Note: the PDK is modified. The flow below ran on ASAP7 with modified .lib files, in which the cells' delays, pin capacitances and power were randomly rescaled. The results are therefore not those of the original ASAP7. The other PDK files (.lef, .gds, wire RC) are unchanged.

$ cat config.mk
export PLATFORM = asap7
export DESIGN_NAME = adaptive_filter_mu_sched_flat
export DESIGN_NICKNAME = d
export VERILOG_FILES = /design/src/rtl/adaptive_filter_pkg.sv /design/src/rtl/adaptive_filter_mu_sched_if.sv /design/src/rtl/adaptive_filter_mu_sched.sv /design/src/flat_wrapper.sv
export SDC_FILE = /design/constraint.sdc
export NUM_CORES = 1
export LEC_CHECK = 0
export ABC_AREA = 1
export BUFFER_PORTS_ARGS = -buffer_cell BUFx2_ASAP7_75t_R
export CAP_MARGIN = 20
export CORE_ASPECT_RATIO = 1.2
export CORE_UTILIZATION = 40
export CORNER = TC
export CTS_CLUSTER_DIAMETER = 5
export DETAILED_ROUTE_END_ITERATION = 6
export SLEW_MARGIN = 10
export SYNTH_ARGS = -nofsm -noshare
export SYNTH_HDL_FRONTEND = slang
export SYNTH_SLANG_ARGS = --single-unit
export TC_NLDM_LIB_FILES = /design/modified/asap7sc7p5t_AO_RVT_TT_nldm_211120.lib /design/modified/asap7sc7p5t_INVBUF_RVT_TT_nldm_220122.lib /design/modified/asap7sc7p5t_OA_RVT_TT_nldm_211120.lib /design/modified/asap7sc7p5t_SIMPLE_RVT_TT_nldm_211120.lib /design/modified/asap7sc7p5t_SEQ_RVT_TT_nldm_220123.lib
$ cat constraint.sdc
# times in ps, capacitances in fF
create_clock -name axis_data_clk -period 1027 [get_ports axis_data_clk]
set_input_delay 102.7 -clock axis_data_clk [delete_from_list [all_inputs] [get_ports axis_data_clk]]
set_output_delay 102.7 -clock axis_data_clk [all_outputs]
set_load 2 [all_outputs]
$ cat src/rtl/adaptive_filter_pkg.sv
// Shared types and constants for the adaptive-filter step-size scheduler.
package adaptive_filter_pkg;

  localparam int unsigned MU_W_DEF  = 32;
  localparam int unsigned CNT_W_DEF = 24;

  // Power-on step size: 0.1 in unsigned Q0.32
  localparam logic [31:0] MU_RESET = 32'h199a_0000;

  typedef enum logic [1:0] {
    ST_IDLE  = 2'd0,
    ST_HOLD  = 2'd1,
    ST_DECAY = 2'd2,
    ST_FINAL = 2'd3
  } mu_state_e;

endpackage : adaptive_filter_pkg

$ cat src/rtl/adaptive_filter_mu_sched_if.sv
// Sample-stream events in, step size and scheduler status out.
interface adaptive_filter_mu_sched_if
  import adaptive_filter_pkg::*;
#(
  parameter int unsigned MU_W = MU_W_DEF
);

  logic            sample_tick;
  logic            sample_eob;
  logic            restart;
  logic [MU_W-1:0] mu_out;
  logic [1:0]      state_out;
  logic            converged;

  modport master (
    output sample_tick, sample_eob, restart,
    input  mu_out, state_out, converged
  );

  modport slave (
    input  sample_tick, sample_eob, restart,
    output mu_out, state_out, converged
  );

endinterface : adaptive_filter_mu_sched_if

$ cat src/rtl/adaptive_filter_mu_sched.sv
// Step-size (mu) scheduler for an adaptive filter: hold mu at a start value
// for step_len samples, then decay it geometrically every step_len samples
// until it reaches the floor value.
// Optional feature macro: ADAPTIVE_FILTER_MU_SCHED_EOB_RESTART_EN
//   defined   -> last sample of a burst restarts the schedule
//   undefined -> burst boundaries are ignored
module adaptive_filter_mu_sched
  import adaptive_filter_pkg::*;
#(
  parameter int unsigned MU_W  = MU_W_DEF,
  parameter int unsigned CNT_W = CNT_W_DEF
) (
  input  logic                  axis_data_clk,
  input  logic                  axis_data_rst,
  input  logic                  cfg_enable,
  input  logic [MU_W-1:0]       cfg_mu_start,
  input  logic [MU_W-1:0]       cfg_mu_final,
  input  logic [CNT_W-1:0]      cfg_step_len,
  input  logic [3:0]            cfg_decay_shift,
  adaptive_filter_mu_sched_if.slave bus
);

  localparam logic [MU_W-1:0] MU_RST = MU_W'(MU_RESET);

  mu_state_e        state_q, state_d;
  logic [CNT_W-1:0] cnt_q, cnt_d;
  logic [MU_W-1:0]  mu_q, mu_d;
  logic             conv_q, conv_d;
  logic [MU_W-1:0]  start_q, start_d;
  logic [MU_W-1:0]  final_q, final_d;
  logic [CNT_W-1:0] step_q, step_d;
  logic [3:0]       shift_q, shift_d;

  logic             eob_restart_c;
  logic             restart_c;
  logic             boundary_c;
  logic             load_c;
  logic [MU_W-1:0]  mu_dec_c;

  // End-of-burst restart source
`ifdef ADAPTIVE_FILTER_MU_SCHED_EOB_RESTART_EN
  assign eob_restart_c = bus.sample_tick & bus.sample_eob;
`else
  logic eob_unused;
  assign eob_unused    = bus.sample_eob;
  assign eob_restart_c = 1'b0;
`endif

  assign restart_c  = bus.restart | eob_restart_c;
  assign boundary_c = bus.sample_tick && (cnt_q == (step_q - CNT_W'(1)));
  // shift==0 subtracts mu from itself, giving 0 and forcing the floor clamp
  assign mu_dec_c   = mu_q - (mu_q >> shift_q);

  // Next-state, counter and step-size computation
  always_comb begin
    state_d = state_q;
    cnt_d   = cnt_q;
    mu_d    = mu_q;
    conv_d  = conv_q;
    start_d = start_q;
    final_d = final_q;
    step_d  = step_q;
    shift_d = shift_q;
    load_c  = 1'b0;

    if (!cfg_enable) begin
      state_d = ST_IDLE;
      mu_d    = cfg_mu_final;
      cnt_d   = '0;
      conv_d  = 1'b0;
    end else if ((state_q == ST_IDLE) || restart_c) begin
      load_c = 1'b1;
    end else begin
      unique case (state_q)
        ST_HOLD: begin
          if (boundary_c) begin
            cnt_d = '0;
            if (start_q <= final_q) begin
              state_d = ST_FINAL;
              mu_d    = final_q;
              conv_d  = 1'b1;
            end else begin
              state_d = ST_DECAY;
            end
          end else if (bus.sample_tick) begin
            cnt_d = cnt_q + CNT_W'(1);
          end
        end
        ST_DECAY: begin
          if (boundary_c) begin
            cnt_d = '0;
            if (mu_dec_c <= final_q) begin
              state_d = ST_FINAL;
              mu_d    = final_q;
              conv_d  = 1'b1;
            end else begin
              mu_d = mu_dec_c;
            end
          end else if (bus.sample_tick) begin
            cnt_d = cnt_q + CNT_W'(1);
          end
        end
        default: ;
      endcase
    end

    // HOLD entry: capture config, zero-length step treated as one sample
    if (load_c) begin
      state_d = ST_HOLD;
      cnt_d   = '0;
      conv_d  = 1'b0;
      mu_d    = cfg_mu_start;
      start_d = cfg_mu_start;
      final_d = cfg_mu_final;
      step_d  = (cfg_step_len == '0) ? CNT_W'(1) : cfg_step_len;
      shift_d = cfg_decay_shift;
    end
  end

  // State and output registers
  always_ff @(posedge axis_data_clk) begin
    if (axis_data_rst) begin
      state_q <= ST_IDLE;
      cnt_q   <= '0;
      mu_q    <= MU_RST;
      conv_q  <= 1'b0;
      start_q <= '0;
      final_q <= '0;
      step_q  <= '0;
      shift_q <= '0;
    end else begin
      state_q <= state_d;
      cnt_q   <= cnt_d;
      mu_q    <= mu_d;
      conv_q  <= conv_d;
      start_q <= start_d;
      final_q <= final_d;
      step_q  <= step_d;
      shift_q <= shift_d;
    end
  end

  assign bus.mu_out    = mu_q;
  assign bus.state_out = state_q;
  assign bus.converged = conv_q;

endmodule : adaptive_filter_mu_sched

$ cat src/flat_wrapper.sv
// flat-port wrapper written by rule: the top's interface ports become plain ports
module adaptive_filter_mu_sched_flat import adaptive_filter_pkg::*;
#(
  parameter int unsigned MU_W  = MU_W_DEF,
  parameter int unsigned CNT_W = CNT_W_DEF
)
  (axis_data_clk, axis_data_rst, cfg_enable, cfg_mu_start, cfg_mu_final, cfg_step_len, cfg_decay_shift, bus_sample_tick, bus_sample_eob, bus_restart, bus_mu_out, bus_state_out, bus_converged);
  adaptive_filter_mu_sched_if #(.MU_W(MU_W)) bus_i ();
  input  logic axis_data_clk;
  input  logic axis_data_rst;
  input  logic cfg_enable;
  input  logic [MU_W-1:0] cfg_mu_start;
  input  logic [MU_W-1:0] cfg_mu_final;
  input  logic [CNT_W-1:0] cfg_step_len;
  input  logic [3:0] cfg_decay_shift;
  input wire logic [$bits(bus_i.sample_tick)-1:0] bus_sample_tick;
  input wire logic [$bits(bus_i.sample_eob)-1:0] bus_sample_eob;
  input wire logic [$bits(bus_i.restart)-1:0] bus_restart;
  output wire logic [$bits(bus_i.mu_out)-1:0] bus_mu_out;
  output wire logic [$bits(bus_i.state_out)-1:0] bus_state_out;
  output wire logic [$bits(bus_i.converged)-1:0] bus_converged;
  assign bus_i.sample_tick = bus_sample_tick;
  assign bus_i.sample_eob = bus_sample_eob;
  assign bus_i.restart = bus_restart;
  assign bus_mu_out = bus_i.mu_out;
  assign bus_state_out = bus_i.state_out;
  assign bus_converged = bus_i.converged;
  adaptive_filter_mu_sched #(.MU_W(MU_W), .CNT_W(CNT_W)) u_core (.axis_data_clk(axis_data_clk), .axis_data_rst(axis_data_rst), .cfg_enable(cfg_enable), .cfg_mu_start(cfg_mu_start), .cfg_mu_final(cfg_mu_final), .cfg_step_len(cfg_step_len), .cfg_decay_shift(cfg_decay_shift), .bus(bus_i));
endmodule
$ cat asap7_excerpts/config.mk
# Some lines of asap7/config.mk
# The design's config.mk overrides what is set with ?=.
export DONT_USE_CELLS          = *x1p*_ASAP7* *xp*_ASAP7*
export DONT_USE_CELLS          += SDF* ICG*
export IO_PLACER_H             ?= M4
export IO_PLACER_V             ?= M5
export MIN_ROUTING_LAYER       ?= M2
export MIN_CLK_ROUTING_LAYER   ?= M4
export MAX_ROUTING_LAYER       ?= M7
$ cat asap7_excerpts/tech.lef
# Some lines of asap7/lef/asap7_tech_1x_201209.lef
LAYER M2
  TYPE ROUTING ;
  DIRECTION HORIZONTAL ;
  WIDTH 0.018 ;
  PITCH 0.045 0.036 ;
END M2
LAYER M3
  TYPE ROUTING ;
  DIRECTION VERTICAL ;
  PITCH 0.036 ;
  WIDTH 0.018 ;
END M3
LAYER M4
  TYPE ROUTING ;
  DIRECTION HORIZONTAL ;
  PITCH 0.048 ;
  WIDTH 0.024 ;
END M4
LAYER M5
  TYPE ROUTING ;
  DIRECTION VERTICAL ;
  PITCH 0.048 ;
  WIDTH 0.024 ;
END M5
LAYER M6
  TYPE ROUTING ;
  DIRECTION HORIZONTAL ;
  PITCH 0.064 ;
  WIDTH 0.032 ;
END M6
LAYER M7
  TYPE ROUTING ;
  DIRECTION VERTICAL ;
  PITCH 0.064 ;
  WIDTH 0.032 ;
  TYPE ROUTING ;
  DIRECTION VERTICAL ;
END M7
# Some lines of asap7/lef/asap7sc7p5t_28_R_1x_220121a.lef
SITE asap7sc7p5t
  CLASS CORE ;
  SIZE 0.054 BY 0.270 ;
END asap7sc7p5t
$ cat asap7_excerpts/setRC.tcl
# Some lines of asap7/setRC.tcl
# kohm/um and fF/um, for estimates until the routed wires are extracted.
set_layer_rc -layer M2 -resistance 4.62311E-02 -capacitance 1.84542E-01
set_layer_rc -layer M3 -resistance 3.63251E-02 -capacitance 1.53955E-01
set_layer_rc -layer M4 -resistance 2.03083E-02 -capacitance 1.89434E-01
set_layer_rc -layer M5 -resistance 1.93005E-02 -capacitance 1.71593E-01
set_layer_rc -layer M6 -resistance 1.18619E-02 -capacitance 1.76146E-01
set_layer_rc -layer M7 -resistance 1.25311E-02 -capacitance 1.47030E-01
set_wire_rc -signal -resistance 3.23151E-02 -capacitance 1.73323E-01
set_wire_rc -clock -resistance 5.13971E-02 -capacitance 1.44549E-01
$ cat asap7_excerpts/modified/cells.lib
/* modified .lib (not the original values) */
/* Excerpt of the modified library that the flow read. Cells: for some kinds of gate, the type with
   the most total area after synthesis of the first run. Some cells of the worst setup path after
   synthesis of the first run are included. Delay tables are given for some arcs of that path, cut
   to the rows and columns near its slews and loads. Of an arc's conditions, only those that set its
   delay on the path are kept. Further tables are examples, with their first few index points only.
   Units and nominal conditions, the same in each file, are given once. Other cells, attributes and
   tables are omitted. */
/* /design/modified/asap7sc7p5t_AO_RVT_TT_nldm_211120.lib (modified) */
library (asap7sc7p5t_AO_RVT_TT_nldm_211120) {
  delay_model : table_lookup;
  capacitive_load_unit (1,ff);
  leakage_power_unit : "1pW";
  time_unit : "1ps";
  voltage_unit : "1V";
  input_threshold_pct_fall : 50;
  input_threshold_pct_rise : 50;
  nom_voltage : 0.7;
  output_threshold_pct_fall : 50;
  output_threshold_pct_rise : 50;
  slew_lower_threshold_pct_fall : 10;
  slew_lower_threshold_pct_rise : 10;
  slew_upper_threshold_pct_fall : 90;
  slew_upper_threshold_pct_rise : 90;
  lu_table_template (delay_template_7x7_x1) {
    variable_1 : input_net_transition;
    variable_2 : total_output_net_capacitance;
  }
  cell (AO21x1_ASAP7_75t_R) {
    area : 0.08748;
    leakage_power () {
      value : 57.0265;
    }
    pin (Y) {
      direction : output;
      function : "(A1 * A2) + (B)";
      timing () {
        related_pin : "A1";
        timing_sense : positive_unate;
        timing_type : combinational;
        cell_rise (delay_template_7x7_x1) {
          index_1 ("5, 10");
          index_2 ("0.72, 1.44");
          values ( \
            "30.6279, 36.6393", \
            "32.663, 38.6715" \
          );
        }
      }
    }
    pin (A1) {
      direction : input;
      capacitance : 0.622748;
    }
    pin (A2) {
      direction : input;
      capacitance : 0.638422;
    }
    pin (B) {
      direction : input;
      capacitance : 0.639225;
    }
  }
}
/* /design/modified/asap7sc7p5t_INVBUF_RVT_TT_nldm_220122.lib (modified) */
library (asap7sc7p5t_INVBUF_RVT_TT_nldm_211120) {
  lu_table_template (delay_template_7x7_x1) {
    variable_1 : input_net_transition;
    variable_2 : total_output_net_capacitance;
  }
  cell (BUFx2_ASAP7_75t_R) {
    area : 0.0729;
    leakage_power () {
      value : 77.7628;
    }
    pin (Y) {
      direction : output;
      function : "A";
    }
    pin (A) {
      direction : input;
      capacitance : 0.45948;
    }
  }
  cell (BUFx6f_ASAP7_75t_R) {
    area : 0.1458;
    pin (Y) {
      direction : output;
      function : "A";
      timing () {
        related_pin : "A";
        timing_sense : positive_unate;
        timing_type : combinational;
        cell_fall (delay_template_7x7_x1) {
          index_1 ("40, 80");
          index_2 ("2.88, 5.76, 11.52");
          values ( \
            "31.3648, 34.0426, 38.5261", \
            "40.9153, 43.8303, 48.5009" \
          );
        }
      }
    }
    pin (A) {
      direction : input;
      capacitance : 1.03447;
    }
  }
  cell (INVx1_ASAP7_75t_R) {
    area : 0.04374;
    leakage_power () {
      value : 18.4172;
    }
    pin (Y) {
      direction : output;
      function : "!A";
    }
    pin (A) {
      direction : input;
      capacitance : 0.545537;
    }
  }
  cell (INVx4_ASAP7_75t_R) {
    area : 0.08748;
    pin (Y) {
      direction : output;
      function : "!A";
      timing () {
        related_pin : "A";
        timing_sense : negative_unate;
        timing_type : combinational;
        cell_rise (delay_template_7x7_x1) {
          index_1 ("40, 80");
          index_2 ("2.88, 5.76, 11.52");
          values ( \
            "16.4605, 22.2272, 30.8315", \
            "22.1462, 30.0496, 42.0592" \
          );
        }
      }
    }
    pin (A) {
      direction : input;
      capacitance : 2.05608;
    }
  }
}
/* /design/modified/asap7sc7p5t_OA_RVT_TT_nldm_211120.lib (modified) */
library (asap7sc7p5t_OA_RVT_TT_nldm_211120) {
  lu_table_template (delay_template_7x7_x1) {
    variable_1 : input_net_transition;
    variable_2 : total_output_net_capacitance;
  }
  power_lut_template (power_template_7x7_x1) {
    variable_1 : input_transition_time;
    variable_2 : total_output_net_capacitance;
  }
  cell (OAI21x1_ASAP7_75t_R) {
    area : 0.11664;
    leakage_power () {
      value : 51.8315;
    }
    pin (Y) {
      direction : output;
      function : "(!A1 * !A2) + (!B)";
      timing () {
        related_pin : "A2";
        timing_sense : negative_unate;
        timing_type : combinational;
        cell_rise (delay_template_7x7_x1) {
          index_1 ("10, 20, 40");
          index_2 ("0.72, 1.44");
          values ( \
            "11.6909, 14.5349", \
            "14.1583, 17.2087", \
            "17.7709, 21.4119" \
          );
        }
      }
      internal_power () {
        related_pin : "B";
        when : "(!A1 * A2)";
        rise_power (power_template_7x7_x1) {
          index_1 ("5, 10");
          index_2 ("0.72, 1.44");
          values ( \
            "0.530425, 0.536122", \
            "0.514975, 0.525293" \
          );
        }
      }
    }
    pin (A1) {
      direction : input;
      capacitance : 0.94554;
    }
    pin (A2) {
      direction : input;
      capacitance : 0.809622;
    }
    pin (B) {
      direction : input;
      capacitance : 1.06309;
    }
  }
}
/* /design/modified/asap7sc7p5t_SIMPLE_RVT_TT_nldm_211120.lib (modified) */
library (asap7sc7p5t_SIMPLE_RVT_TT_nldm_211120) {
  lu_table_template (delay_template_7x7_x1) {
    variable_1 : input_net_transition;
    variable_2 : total_output_net_capacitance;
  }
  power_lut_template (power_template_7x7_x1) {
    variable_1 : input_transition_time;
    variable_2 : total_output_net_capacitance;
  }
  cell (AND2x2_ASAP7_75t_R) {
    area : 0.08748;
    leakage_power () {
      value : 79.3866;
    }
    pin (Y) {
      direction : output;
      function : "(A * B)";
      timing () {
        related_pin : "A";
        timing_sense : positive_unate;
        timing_type : combinational;
        cell_rise (delay_template_7x7_x1) {
          index_1 ("5, 10");
          index_2 ("1.44, 2.88, 5.76");
          values ( \
            "28.6475, 33.9301, 43.1081", \
            "30.4333, 35.6999, 44.9132" \
          );
        }
      }
    }
    pin (A) {
      direction : input;
      capacitance : 0.401161;
    }
    pin (B) {
      direction : input;
      capacitance : 0.436847;
    }
  }
  cell (FAx1_ASAP7_75t_R) {
    area : 0.20412;
    pin (CON) {
      direction : output;
      function : "(!A * !B) + (!A * !CI) + (!B * !CI)";
      timing () {
        related_pin : "B";
        timing_sense : negative_unate;
        timing_type : combinational;
        when : "(!A * CI)";
        cell_rise (delay_template_7x7_x1) {
          index_1 ("20, 40, 80");
          index_2 ("0.72, 1.44, 2.88");
          values ( \
            "38.7636, 47.8296, 65.4278", \
            "48.3512, 57.5789, 75.1796", \
            "62.9356, 75.1303, 95.7412" \
          );
        }
      }
    }
    pin (SN) {
      direction : output;
      function : "(A * B * !CI) + (A * !B * CI) + (!A * B * CI) + (!A * !B * !CI)";
    }
    pin (A) {
      direction : input;
      capacitance : 2.17408;
    }
    pin (B) {
      direction : input;
      capacitance : 2.37608;
    }
    pin (CI) {
      direction : input;
      capacitance : 1.77841;
    }
  }
  cell (MAJx2_ASAP7_75t_R) {
    area : 0.13122;
    leakage_power () {
      value : 94.3877;
    }
    pin (Y) {
      direction : output;
      function : "(A * B) + (A * C) + (B * C)";
    }
    pin (A) {
      direction : input;
      capacitance : 0.711165;
    }
    pin (B) {
      direction : input;
      capacitance : 1.34197;
    }
    pin (C) {
      direction : input;
      capacitance : 1.14122;
    }
  }
  cell (NAND2x1_ASAP7_75t_R) {
    area : 0.08748;
    leakage_power () {
      value : 52.9166;
    }
    pin (Y) {
      direction : output;
      function : "(!A) + (!B)";
      timing () {
        related_pin : "A";
        timing_sense : negative_unate;
        timing_type : combinational;
        cell_rise (delay_template_7x7_x1) {
          index_1 ("5, 10");
          index_2 ("0.72, 1.44, 2.88");
          values ( \
            "15.1506, 19.4783, 27.9193", \
            "17.655, 22.1248, 30.5377" \
          );
        }
      }
    }
    pin (A) {
      direction : input;
      capacitance : 1.00999;
    }
    pin (B) {
      direction : input;
      capacitance : 1.01014;
    }
  }
  cell (NOR2x1_ASAP7_75t_R) {
    area : 0.08748;
    leakage_power () {
      value : 60.7265;
    }
    pin (Y) {
      direction : output;
      function : "(!A * !B)";
      timing () {
        related_pin : "B";
        timing_sense : negative_unate;
        timing_type : combinational;
        cell_fall (delay_template_7x7_x1) {
          index_1 ("10, 20, 40, 80");
          index_2 ("1.44, 2.88, 5.76, 11.52");
          values ( \
            "12.0034, 17.1026, 26.8098, 46.3156", \
            "15.4275, 20.6617, 30.471, 49.9397", \
            "20.3574, 27.2525, 37.8496, 57.2711", \
            "26.9989, 36.5086, 50.6507, 72.5054" \
          );
        }
      }
      internal_power () {
        related_pin : "B";
        rise_power (power_template_7x7_x1) {
          index_1 ("5, 10, 20");
          index_2 ("0.72, 1.44");
          values ( \
            "0.408265, 0.416266", \
            "0.395321, 0.407633", \
            "0.386434, 0.392995" \
          );
        }
      }
    }
    pin (A) {
      direction : input;
      capacitance : 0.871183;
    }
    pin (B) {
      direction : input;
      capacitance : 0.884947;
    }
  }
  cell (NOR2x2_ASAP7_75t_R) {
    area : 0.1458;
    pin (Y) {
      direction : output;
      function : "(!A * !B)";
      timing () {
        related_pin : "A";
        timing_sense : negative_unate;
        timing_type : combinational;
        cell_fall (delay_template_7x7_x1) {
          index_1 ("10, 20, 40, 80");
          index_2 ("5.76, 11.52");
          values ( \
            "18.4332, 28.3148", \
            "22.116, 31.9451", \
            "29.1136, 39.3032", \
            "39.2452, 52.8312" \
          );
        }
      }
    }
    pin (A) {
      direction : input;
      capacitance : 1.67979;
    }
    pin (B) {
      direction : input;
      capacitance : 1.78422;
    }
  }
  cell (OR3x1_ASAP7_75t_R) {
    area : 0.08748;
    leakage_power () {
      value : 40.5025;
    }
    pin (Y) {
      direction : output;
      function : "(A) + (B) + (C)";
      timing () {
        related_pin : "A";
        timing_sense : positive_unate;
        timing_type : combinational;
        cell_rise (delay_template_7x7_x1) {
          index_1 ("5, 10, 20");
          index_2 ("0.72, 1.44");
          values ( \
            "15.6995, 19.3107", \
            "17.6769, 21.2812", \
            "21.0694, 24.6824" \
          );
        }
      }
    }
    pin (A) {
      direction : input;
      capacitance : 0.520528;
    }
    pin (B) {
      direction : input;
      capacitance : 0.486695;
    }
    pin (C) {
      direction : input;
      capacitance : 0.486946;
    }
  }
  cell (XOR2x2_ASAP7_75t_R) {
    area : 0.16038;
    leakage_power () {
      value : 155.542;
    }
    pin (Y) {
      direction : output;
      function : "(A * !B) + (!A * B)";
      timing () {
        related_pin : "A";
        timing_sense : positive_unate;
        timing_type : combinational;
        when : "!B";
        cell_rise (delay_template_7x7_x1) {
          index_1 ("5, 10");
          index_2 ("1.44, 2.88, 5.76");
          values ( \
            "34.9399, 40.8656, 51.0212", \
            "36.7697, 42.6913, 52.8467" \
          );
        }
      }
    }
    pin (A) {
      direction : input;
      capacitance : 0.801128;
    }
    pin (B) {
      direction : input;
      capacitance : 0.845667;
    }
  }
}
/* /design/modified/asap7sc7p5t_SEQ_RVT_TT_nldm_220123.lib (modified) */
library (asap7sc7p5t_SEQ_RVT_TT_nldm_220123) {
  lu_table_template (delay_template_7x7) {
    variable_1 : input_net_transition;
    variable_2 : total_output_net_capacitance;
  }
  power_lut_template (passive_power_template_7x1) {
    variable_1 : input_transition_time;
  }
  cell (DFFHQNx1_ASAP7_75t_R) {
    area : 0.2916;
    leakage_power () {
      value : 96.4895;
    }
    pin (QN) {
      direction : output;
      function : "IQN";
      timing () {
        related_pin : "CLK";
        timing_sense : non_unate;
        timing_type : rising_edge;
        cell_fall (delay_template_7x7) {
          index_1 ("5, 10, 20");
          index_2 ("2.88, 5.76, 11.52");
          values ( \
            "93.1329, 112.766, 145.364", \
            "95.8793, 115.513, 148.103", \
            "101.048, 120.687, 153.288" \
          );
        }
      }
    }
    pin (CLK) {
      direction : input;
      capacitance : 0.417768;
      internal_power () {
        when : "(!D * !QN)";
        fall_power (passive_power_template_7x1) {
          index_1 ("5, 10");
          values ( \
            "0.820587, 0.815679" \
          );
        }
      }
    }
    pin (D) {
      direction : input;
      capacitance : 0.491763;
    }
    ff (IQN,IQNN) {
      clocked_on : "CLK";
      next_state : "!D";
    }
  }
}
Results with the modified .lib:
* After elaboration in Yosys (flattened, before gate mapping) *
Index checks and enable logic that the tools add are counted.
W data, S select, Z words.

word-level totals
  register bits = 151
  input bits = 98
  output and inout port bits = 35

operators by class
  $add $sub $neg = 3
  magnitude comparators = 2
  equal/unequal tests = 13
  shift operators = 1
  multiplexer cells = 26
  bitwise gates (word level) = 2
  reduce and logical (&&, ||, !) cells = 13

operator list
  cell                     count
  $mux W32                 7
  $mux W24                 3
  $le A32 B32 Y1           2
  $pmux W32 S2             1
  $shr A32 B4 Y32          1
  $sub A32 B32 Y32         1
  $add A24 B1 Y24 const B  1
  $eq A24 B24 Y1           1
  $logic_not A24 Y1        1
  $sub A24 B1 Y24 const B  1
  $ne A4 B2 Y1 const B     4
  $reduce_and A5 Y1        3
  $mux W1                  10
  $ne A2 B1 Y1 const B     4
  $mux W2                  3
  $reduce_and A6 Y1        1
  $ne A4 B1 Y1 const B     1
  $pmux W2 S2              1
  $reduce_bool A2 Y1       2
  $ne A3 B2 Y1 const B     1
  $reduce_and A3 Y1        1
  $reduce_or A3 Y1         1
  $eq A2 B1 Y1 const B     1
  $eq A2 B2 Y1 const B     1
  other kinds (6)          7

* Longest topological paths before layout *
Gate-level depths: netlist of the first run.

  depth after elaboration = 9
  gate-level depth with buffers = 38
  mapped depth without buffers = 37

* Worst setup path before layout of the first run *
No wires, ideal clock.

  path kind = register to register
  start point = reg u_core.shift_q[0]
  end point = reg u_core.mu_q[11] (netlist: u_core.bus.mu_out[11])
  setup time = 31.7 ps
  arrival time = 784.7 ps
  required time = 995.3 ps
  slack = 210.6 ps
  cell stages (with the launch flop) = 35
  clock period less this slack = 816.4 ps
  cell sequence = DFFHQNx1 INVx4 BUFx12f BUFx12f NOR2x1 OAI21x1 INVx1 OAI21x1 OAI21x1 NOR2x1 NOR2x1 FAx1 OAI21x1 INVx1 OAI21x1 OAI21x1 INVx2 OAI21x1 NAND2x1 INVx1 OAI21x1 NAND2x1 OAI21x1 NOR2x1 INVx1 NOR3x1 INVx2 NOR3x1 NOR2x2 BUFx6f OAI21x1 INVx2 OAI21x1 INVx1 NOR2x2

on the way
  cells in the longest elaborated chain, start to end = 9

RTL lines
  item                    line                             RTL
  start, declared         adaptive_filter_mu_sched.sv:32   logic [3:0] shift_q, shift_d;
  start signal, assigned  adaptive_filter_mu_sched.sv:139  shift_q <= shift_d;
  $shr A32 B4 Y32 *       adaptive_filter_mu_sched.sv:52   assign mu_dec_c = mu_q - (mu_q >> shift_q);
  $sub A32 B32 Y32 *      adaptive_filter_mu_sched.sv:52
  $le A32 B32 Y1          adaptive_filter_mu_sched.sv:92   if (mu_dec_c <= final_q) begin
  $mux W32 *              adaptive_filter_mu_sched.sv:92
  $mux W32 *              adaptive_filter_mu_sched.sv:90   if (boundary_c) begin
  $pmux W32 S2 *          adaptive_filter_mu_sched.sv:74   unique case (state_q)
  $mux W32 *              adaptive_filter_mu_sched.sv:71   end else if ((state_q == ST_IDLE) || restart_c) begin
  $mux W32 *              adaptive_filter_mu_sched.sv:66   if (!cfg_enable) begin
  $mux W32 *              adaptive_filter_mu_sched.sv:108  if (load_c) begin
  end signal, assigned    adaptive_filter_mu_sched.sv:134  mu_q <= mu_d;
  end, declared           adaptive_filter_mu_sched.sv:27   logic [MU_W-1:0] mu_q, mu_d;

Every way passes the cells marked *; elsewhere a longest branch is shown, timed or not. The select of a mux whose other input is x is not followed.
A chain may end at the register's enable or synchronous reset.

* Final worst setup path of the first run *
  start point = reg u_core.shift_q[0]
  end point = reg u_core.mu_q[13] (netlist: u_core.bus.mu_out[13])

The elaborated chain is that of the path after synthesis.

* Cells and area after synthesis of the first run, for the excerpt's cell types *
instances and area
  cell              count  area (sq um)
  OAI21x1           471    54.937
  DFFHQNx1          151    44.032
  NOR2x1            495    43.303
  INVx1             578    25.282
  NAND2x1           181    15.834
  NOR2x2            76     11.081
  BUFx2             149    10.862
  AO21x1            85     7.436
  XOR2x2            36     5.774
  BUFx6f            15     2.187
  AND2x2            21     1.837
  OR3x1             16     1.400
  MAJx2             3      0.394
  FAx1              1      0.204
  INVx4             1      0.087
  other types (30)  419    51.803
  all cells         2698   276.451

* Slew, load and delay along the worst setup path after synthesis of the first run *
No wires, ideal clock.

launch
  path kind = register to register
  launch clock arrival = 0.0 ps

arc by arc
  cell               arc      edge in and out  input slew (ps)  fanout  load (fF)  cell delay (ps)  arrival at the output (ps)
  DFFHQNx1           CLK->QN  rise->fall       0.0              2       4.07       98.5             98.5
  INVx4              A->Y     fall->rise       67.1             5       5.70       27.4             125.9
  BUFx12f            A->Y     rise->rise       31.8             10      9.96       28.7             154.6
  BUFx12f            A->Y     rise->rise       15.4             10      9.62       23.5             178.1
  NOR2x1             B->Y     rise->fall       14.4             2       1.69       14.4             192.5
  OAI21x1            A2->Y    fall->rise       22.4             1       0.55       13.8             206.4
  INVx1              A->Y     rise->fall       15.6             1       0.93       10.9             217.3
  OAI21x1            A1->Y    fall->rise       11.5             2       1.61       15.9             233.2
  OAI21x1            B->Y     rise->fall       22.0             2       1.69       16.2             249.4
  NOR2x1             B->Y     fall->rise       18.7             2       2.03       18.5             267.9
  NOR2x1             B->Y     rise->fall       24.9             2       3.19       23.3             291.2
  FAx1               B->CON   fall->rise       30.0             2       1.54       53.9             345.1
  [... 11 more ...]  -        -                -                -       -          -                -
  NOR2x1             A->Y     fall->rise       15.3             1       0.55       12.0             588.8
  INVx1              A->Y     rise->fall       13.2             1       1.14       11.1             599.8
  NOR3x1             A->Y     fall->rise       12.2             2       2.06       17.4             617.2
  INVx2              A->Y     rise->fall       28.3             2       2.19       14.2             631.4
  NOR3x1             C->Y     fall->rise       15.2             2       2.57       23.0             654.4
  NOR2x2             A->Y     rise->fall       34.1             9       10.25      34.9             689.3
  BUFx6f             A->Y     fall->fall       45.0             10      8.10       37.1             726.4
  OAI21x1            A2->Y    fall->rise       17.3             1       1.05       14.9             741.3
  INVx2              A->Y     rise->fall       18.1             1       0.93       8.8              750.1
  OAI21x1            A1->Y    fall->rise       8.7              1       0.55       10.7             760.8
  INVx1              A->Y     rise->fall       14.6             1       1.78       14.1             774.9
  NOR2x2             B->Y     fall->rise       16.8             1       0.49       9.8              784.7

end of the path
  arrival time = 784.7 ps
  required time = 995.3 ps
  slack = 210.6 ps

Results with the modified .lib:
==> impl_results.md, run 1 <==
- Final Cycle Share: a little over nine tenths
- Layout area overhead: 2.10%
- Synth Net Count: 2797
- Commonest cells after routing, fill and taps aside: 577 x INVx1, 495 x NOR2x1, 471 x OAI21x1
- # setup viols final: 0
- Top-level port count: 133
- Inst Count DP: 2861
- RSZ-0062 raised after global routing: false
- Min-delay src: cfg_decay_shift[0]
- Peak supply drop: ~0.0015 V
- CTS tree: done
- Die width: 26.0 um
- Clock Root Buffer: BUFx8
- Outcome: finished clean
- CTS clk-pin slew, worst paths: 15 ps
- Total CTS buffers: 17
- Cells after synthesis: ~2700
- Final Max Slew Viols: 0
- Cell family with most CP delay: simple AND/OR/NAND/NOR gates
- Wire length per cell: 2.12 um
- Number of detailed-route iterations in the first pass: 4
- I/O Buffers: 131
- Routed vias/inst: 6.77
- Hold Path End: u_core.shift_q[0]$_SDFFE_PP0P_
- Peak Freq: 1040 MHz
- Hold Buf Count CTS: 0
- Post-synth ARST share: 0%
- Fillers: 3580
- Largest net degree at the start of global routing: slightly above 90
- Power per cell area: 4020 nW/um2
- Synth warn: 1
- R2R setup slack: 61 ps
- Post-CTS Setup Bufs: 0
- Critical path's slowest cell: DFFHQNx3
- RePlAce Congestion: 0.577
- Starting DRT DRC Count: ~210
- Post-synthesis sequential area ratio: 15.9%
- FF-to-FF path depth: 31
- Area occupied by multi-input gates: approximately 180 um2
- # DRC: 0
- Worst-Skew Late Latency: ~95 ps
- DIE AREA: 801 um2
- Crit path capture type: register
- Ys flop type: DFFHQNx1
- Clock tree buffer depth: 2
- Starting Density: 40.4%
- RR Startpoint: u_core.shift_q[0]$_SDFFE_PP0P_
- Post-synthesis register bit count: roughly 150
- Routed WL: between 6 and 7 mm
- Antenna cells: 0
- Worst path max stage delay: 109 ps
- Critical Path Source Type: register
- Post-Layout Cell Count: 2892
- Transition time of the tightest slew-check pin: 265 ps
- Nets: roughly 2800
- LEAKAGE: 108 nW
- Vias in the first global route: 18700
- Final Skew: 11.6 ps
- Post-Syn Area per Cell: a little over 0.1 um2
- Commonest non-fill, non-tap cell in the layout: INVx1
- FF/Latch Area: 44.1 um2
- Total core area: 685 um2
- WP data required: 1108 ps
- Count of cell types in the netlist: 45
- Max Cap Viol: 0
- Gr ovfl total: 0
- Final worst path period need: 966 ps
- Site row count: 106
- Worst reg2reg path endpoint: u_core.bus.mu_out[13]$_SDFFE_PP0P_
- Die Y: slightly above 30 um
- Vias: about 20000
- Share of layout cells above drive strength 1: 19.8%
- Total Routing Usage GR: 9.36%
- Util after Layout: 41.2%
- CP Max Fanout: 37
- Max-slew headroom: 17.3%
- Mapped Area: between 200 and 300 um2
- Worst Hold Class: primary input to register
- Worst Setup Path Type: register to register
- CTS sink cnt: approximately 150
- Post-Route Setup TNS: 0 ps
- Worst EP arrival: 1047 ps
- H-tree depth: 4
- CP most frequent cell: OAI21x1
- First-pass GRT wire length: between 9 and 10 mm
- HPWL Detailed: slightly above 5 mm
- Fin. Hold Viols: 0
- Post-route ant nets: 0
- Cell depth of the worst min-delay path: 2
- Buf/Inv on CP: 8
- Number of gates resized after cts: 0
==> how the worst max path moves through the flow <==
stage	cells after the start	slack (ps)	start	endpoint
floorplan	34	211	u_core.shift_q[0]$_SDFFE_PP0P_	u_core.bus.mu_out[11]$_SDFFE_PP0P_
global placement	34	82	u_core.shift_q[0]$_SDFFE_PP0P_	u_core.bus.mu_out[11]$_SDFFE_PP0P_
detailed placement	34	72	u_core.shift_q[0]$_SDFFE_PP0P_	u_core.bus.mu_out[11]$_SDFFE_PP0P_
CTS	31	68	u_core.shift_q[0]$_SDFFE_PP0P_	u_core.bus.mu_out[13]$_SDFFE_PP0P_
global route	31	22	u_core.shift_q[0]$_SDFFE_PP0P_	u_core.bus.mu_out[13]$_SDFFE_PP0P_
finish	31	61	u_core.shift_q[0]$_SDFFE_PP0P_	u_core.bus.mu_out[13]$_SDFFE_PP0P_
==> Yosys cell counts, types with 20 or more instances <==
| cell | instances | area (um2) |
|---|---|---|
| INVx1 | 578 | 25.3 |
| NOR2x1 | 495 | 43.3 |
| OAI21x1 | 471 | 54.9 |
| NAND2x1 | 181 | 15.8 |
| DFFHQNx1 | 151 | 44.0 |
| BUFx2 | 149 | 10.9 |
| NOR3x1 | 99 | 15.9 |
| AO21x1 | 85 | 7.44 |
| NOR2x2 | 76 | 11.1 |
| OA211x2 | 67 | 7.81 |
| INVx2 | 65 | 3.79 |
| XOR2x2 | 36 | 5.77 |
| OA21x2 | 27 | 2.76 |
| AND2x2 | 21 | 1.84 |
| AND3x1 | 20 | 1.75 |
==> power by group <==
part	internal (mW)	switching [mW]
Combinational	0.286	0.320
Sequential	0.271	0.0201
Clock	0.164	0.0733
Total	0.722	0.414
==> stage by stage <==
stage	area [um2]	hold slack, ps	worst slack (ps)	power [mW]
2_1_floorplan	276	98.5	211	0.863
3_3_place_gp	276	96.3	82.2	0.898
3_5_place_dp	276	94.2	71.9	0.903
4_1_cts	282	28.2	67.7	1.14
5_1_grt	282	22.7	21.8	1.17
6_report	282	30.7	61.0	1.14
==> layout make-up <==
type                            count  area share [%]
Clock buffer                       24            2.12
Clock inverter                      7           0.191
Inverter                          647            10.4
Multi-Input combinational cell   1697            65.2
Sequential cell                   151            15.6
Tap cell                          212            2.19
Timing Repair Buffer              154            4.24
==> sequential cells by signal, indices dropped and copies added, names as in the netlist <==
signal	cells
u_core.shift_q	4
u_core.cnt_q	24
u_core.bus.mu_out	32
u_core.step_q	24
u_core.bus.converged	1
u_core.final_q	32
u_core.bus.state_out	2
u_core.start_q	32
==> routing by layer <==
layer	GRT usage [%]	part of all wire (%)	routed length [um]
M7	0	0	0
M6	0	0	0
M5	1.90	2.2	135
M4	2.50	7.5	460
M3	19.8	51	3120
M2	21.0	39	2400
==> cell families after synthesis <==
family	after synthesis	share of synthesized area, %
AO/OA/AOI/OAI	685	28.2
XOR/XNOR	45	2.61
adder cells (fa/ha/maj)	4	0.216
buffers and inverters	850	17.5
flip-flops	151	15.9
AND/OR/NAND/NOR	963	35.6
Power figures use the tool's default switching activity.
==> inputs of run 2 (changes only) <==
Settings changed: CTS_BUF_LIST set to BUFx4_ASAP7_75t_R, HOLD_SLACK_MARGIN set to 5.0.
Results with the modified .lib:
==> run 2 against run 1 <==
  * Critical path depth unchanged
  * Combinational power about the same
  * Power down 11%
  * Register-to-register slack worse by 3 ps
==> impl_results.md, run 2 (synthesis results as in run 1) <==
- Crit path capture type: register
- Transition time of the tightest slew-check pin: around 280 ps
- Hold Path End: u_core.shift_q[0]$_SDFFE_PP0P_
- CP Max Fanout: 37
- # setup viols final: 0
- Commonest cells after routing, fill and taps aside: 577 x INVx1, 495 x NOR2x1, 471 x OAI21x1
- Routed vias/inst: 6.77
- Final Skew: 8.49 ps
- Peak Freq: 1030 MHz
- Global Route M3 Usage: 19.8%
- Number of gates resized after cts: 0
- Die Y: roughly 30 um
- Peak supply drop: 0.00109 V
- CTS clk-pin slew, worst paths: slightly below 30 ps
- Final Max Slew Viols: 0
- R2R setup slack: 58 ps
- M2 Use GR: 20.9%
- CTS sink cnt: 151
- CTS tree: done
- Vias in the first global route: 18700
- CP most frequent cell: OAI21x1
- Power per cell area: ~3600 nW/um2
- Antenna cells: 0
- Share of layout cells above drive strength 1: 19.8%
- Vias: 19600
- I/O Buffers: between 100 and 150
- Outcome: finished clean
- Number of detailed-route iterations in the first pass: 4
- Final Cycle Share: 94.4%
- Worst EP arrival: ~1100 ps
- Die width: approximately 26 um
- Worst Hold Class: primary input to register
- Post-route ant nets: 0
- FF/Latch Area: about 44 um2
- Max Cap Viol: 0
- Total Routing Usage GR: roughly a tenth
- Fillers: 3598
- M4 Use GR: 2.46%
- Util after Layout: roughly 40%
- Final worst slack: a little under 60 ps
- Starting DRT DRC Count: 182
- LEAKAGE: just over 100 nW
- Commonest non-fill, non-tap cell in the layout: INVx1
- Clock tree buffer depth: 2
- Total core area: 685 um2
- Critical Path Source Type: register
- H-tree depth: 4
- RePlAce Congestion: between 0.5 and 0.6
- Hold Buf Count CTS: 0
- # DRC: 0
- RSZ-0062 raised after global routing: false
- FF-to-FF path depth: 31
- Top-level port count: 133
- Worst Setup Path Type: register to register
- WP data required: 1116 ps
- Critical path's slowest cell: DFFHQNx3
- Largest net degree at the start of global routing: slightly above 90
- Post-Route Setup TNS: 0 ps
- Pre-CTS WS: slightly above 70 ps
- DIE AREA: 801 um2
- Gr ovfl total: 0
- Post-route cell area: ~280 um2
- Post-CTS Setup Bufs: 0
- Wire length per cell: 2.11 um
- Site row count: ~110
- RR Startpoint: u_core.shift_q[0]$_SDFFE_PP0P_
- Min-delay src: cfg_decay_shift[0]
- Starting Density: 40.4%
- Clock Root Buffer: BUFx4
- Cell depth of the worst min-delay path: 2
- Worst-Skew Late Latency: roughly 98 ps
- Final worst path period need: 969 ps
- Total CTS buffers: 17
- HPWL Detailed: 5.06 mm
- Gr busiest metal: M2
- Fin. Hold Viols: 0
- Area occupied by multi-input gates: 184 um2
- Layout area overhead: 0.754%
- Worst reg2reg path endpoint: u_core.bus.mu_out[13]$_SDFFE_PP0P_
- Max-slew headroom: 13.9%
- Worst path max stage delay: 116 ps
- Nets: 2767
- Routed WL: 6.12 mm
- Placed Area: 276 um2
- First-pass GRT wire length: between 9 and 10 mm
-- run 2: cell types whose count changed in the layout (fill, tap and decap cells not counted) --
| cell | change |
|---|---|
| BUFx16f | -16 |
| BUFx4f | -4 |
| BUFx4 | +20 |
| INVx2 | +4 |
| BUFx8 | -1 |
| BUFx2 | -3 |
-- run 2: metrics by stage --
| stage | cells | power, mW | hold slack (ps) |
|---|---|---|---|
| after floorplan | 2698 | 0.863 | 98.5 |
| after global placement | 2861 | 0.898 | 96.3 |
| after detailed placement | 2861 | 0.903 | 94.2 |
| after CTS | 2892 | 1.01 | 14.8 |
| after global routing | 2892 | 1.05 | 8.73 |
| final | 2892 | 1.01 | 23.9 |
-- run 2: worst max path at each step --
| stage | start | to | slack [ps] | cells past startpoint |
|---|---|---|---|---|
| after floorplan | u_core.shift_q[0]$_SDFFE_PP0P_ | u_core.bus.mu_out[11]$_SDFFE_PP0P_ | 211 | 34 |
| after global placement | u_core.shift_q[0]$_SDFFE_PP0P_ | u_core.bus.mu_out[11]$_SDFFE_PP0P_ | 82 | 34 |
| after detailed placement | u_core.shift_q[0]$_SDFFE_PP0P_ | u_core.bus.mu_out[11]$_SDFFE_PP0P_ | 72 | 34 |
| after CTS | u_core.shift_q[0]$_SDFFE_PP0P_ | u_core.bus.mu_out[13]$_SDFFE_PP0P_ | 66 | 31 |
| after global routing | u_core.shift_q[0]$_SDFFE_PP0P_ | u_core.bus.mu_out[13]$_SDFFE_PP0P_ | 20 | 34 |
| final | u_core.shift_q[0]$_SDFFE_PP0P_ | u_core.bus.mu_out[13]$_SDFFE_PP0P_ | 58 | 31 |
-- run 2: power by group --
| group | total [mW] | switching (mW) | internal (mW) |
|---|---|---|---|
| combinational | 0.607 | 0.320 | 0.286 |
| sequential | 0.288 | 0.0201 | 0.268 |
| clock | 0.113 | 0.0617 | 0.0518 |
| total | 1.01 | 0.402 | 0.606 |
-- run 2: worst max-delay path: cells and delay by family (launching register included) --
kind	cells	cell delay, ps
adders and majority gates	1	56
buffers and inverters	8	211
AOI/OAI and AO/OA	11	257
and+or+nand+nor	11	291
DFF	1	116
-- run 2: layout make-up --
| cell class | count | share of cell area (%) |
|---|---|---|
| Inverter | 647 | 10.6 |
| Tap cell | 212 | 2.22 |
| Multi-Input combinational cell | 1697 | 66.1 |
| Clock inverter | 11 | 0.277 |
| Clock buffer | 20 | 0.733 |
| Timing Repair Buffer | 154 | 4.30 |
| Sequential cell | 151 | 15.8 |
-- run 2: layer usage --
layer	part of all wire, %	routed length (um)
M7	0	0
M6	0	0
M5	2.2	132
M4	7.4	451
M3	51	3130
M2	39	2410
==> inputs of run 3 (changes only) <==
Settings changed: CORE_ASPECT_RATIO 1.2 to unset.
Results with the modified .lib:
==> run 3 against run 2 <==
  * Power rose by 1.9%
  * Die area barely moved
  * First-iteration DRC count rose by 15%
  * Routed wire length barely moved
  * Clock-buffer cell count fell by 3
  * Fmax rose by 2.3%
  * Global-route usage barely moved
  * Critical endpoint is now u_core.bus.mu_out[11]$_SDFFE_PP0P_
  * Largest power group unchanged
  * Highest routed layer unchanged
==> impl_results.md, run 3 (synthesis results as in run 1) <==
- Routed vias/inst: 6.78
- Worst-Skew Late Latency: 101 ps
- Critical path's slowest cell: DFFHQNx3
- Peak Freq: 1060 MHz
- Clock Root Buffer: BUFx4
- Transition time of the tightest slew-check pin: 226 ps
- Largest net degree at the start of global routing: 67
- Max-slew headroom: 29.3%
- DIE AREA: 800 um2
- CP Max Fanout: 33
- # DRC: 0
- Nets: 2769
- Vias in the first global route: roughly 19000
- Final Skew: approximately 8.9 ps
- Outcome: finished clean
- Antenna cells: 0
- Die Y: approximately 28 um
- Cell family with most CP delay: simple AND/OR/NAND/NOR gates
- Worst Hold Class: primary input to register
- # setup viols final: 0
- Final Cycle Share: 92.3%
- RR Startpoint: u_core.shift_q[0]$_SDFFE_PP0P_
- Max Cap Viol: 0
- Placed Area: 277 um2
- Worst path max stage delay: approximately 130 ps
- Hold Buf Count CTS: 0
- Total core area: roughly 690 um2
- I/O Buffers: 131
- Routed WL: between 6 and 7 mm
- Vias: 19800
- WP data required: approximately 1100 ps
- CTS sink cnt: 151
- Peak supply drop: ~0.00097 V
- Worst EP arrival: approximately 1000 ps
- Site row count: 97
- Post-route ant nets: 0
- LEAKAGE: 104 nW
- CP most frequent cell: OAI21x1
- RePlAce Congestion: 0.581
- Crit path capture type: register
- R2R setup slack: 79 ps
- Layout area overhead: 1.71%
- Post-Route Setup TNS: 0 ps
- CTS tree: done
- Critical Path Source Type: register
- Die width: 28.3 um
- Fin. Hold Viols: 0
- Starting DRT DRC Count: 210
- CP Launch Point: u_core.shift_q[0]$_SDFFE_PP0P_
- Top-level port count: 133
- Wire length per cell: 2.09 um
- HPWL Detailed: 5.01 mm
- Share of layout cells above drive strength 1: roughly a fifth
- First-pass GRT wire length: 9.52 mm
- Pre-CTS WS: 88.3 ps
- Commonest cells after routing, fill and taps aside: 577 x INVx1, 495 x NOR2x1, 471 x OAI21x1
- Clock tree buffer depth: 2
- Number of gates resized after cts: 0
- Power per cell area: 3650 nW/um2
- Commonest non-fill, non-tap cell in the layout: INVx1
- Post-CTS Setup Bufs: 0
- Buf/Inv on CP: 7
- Util after Layout: between 40% and 50%
- Final worst path period need: around 950 ps
- Final worst slack: 79.2 ps
- Post-route cell area: 281 um2
- Gr ovfl total: 0
- Starting Density: 40.2%
- H-tree depth: 4
- RSZ-0062 raised after global routing: false
- CTS clk-pin slew, worst paths: roughly 38 ps
- Total CTS buffers: 17
- Worst Setup Path Type: register to register
- Total Routing Usage GR: a little under a tenth
- Final Max Slew Viols: 0
- Min-delay src: cfg_decay_shift[0]
- Number of detailed-route iterations in the first pass: 4
==> run 3: routing by layer <==
| layer | track usage (%) | wire (um) | vias to the layer above | part of all wire (%) |
|---|---|---|---|---|
| M7 | 0 | 0 | - | 0 |
| M6 | 0 | 0 | 0 | 0 |
| M5 | 1.67 | 118 | 0 | 1.9 |
| M4 | 2.59 | 475 | 96 | 7.8 |
| M3 | 18.8 | 2980 | 780 | 49 |
| M2 | 22.1 | 2550 | 10800 | 42 |
| M1 | - | - | 8181 | - |
==> run 3: final cells by class <==
class                           count  area, um2
Clock buffer                       17       1.74
Clock inverter                     15       2.46
Tap cell                          243       7.09
Timing Repair Buffer              156       12.3
Multi-Input combinational cell   1697        184
Fill cell                        3649        406
Sequential cell                   151       44.1
Inverter                          647       29.4
==> run 3: final timing paths <==
kind,endpoint,cells after the start
hold reg to reg,u_core.bus.converged$_SDFFE_PP0P_,2
setup / recovery,u_core.bus.mu_out[11]$_SDFFE_PP0P_,29
hold / removal,u_core.shift_q[0]$_SDFFE_PP0P_,2
setup reg to reg,u_core.bus.mu_out[11]$_SDFFE_PP0P_,29
==> run 3: per-stage QoR <==
stage	total power [mW]	std cells	hold WS (ps)
global placement	0.900	2894	96.6
detailed placement	0.905	2894	97.4
global route	1.06	2926	5.12
finish	1.03	2926	19.1
CTS	1.03	2926	11.0
floorplan	0.863	2698	98.5
==> run 3: report_power, final <==
part           leakage (nW)  switching [mW]  internal (mW)
Combinational          88.1           0.320          0.289
Clock                  1.92          0.0758         0.0540
Sequential             14.4          0.0201          0.268
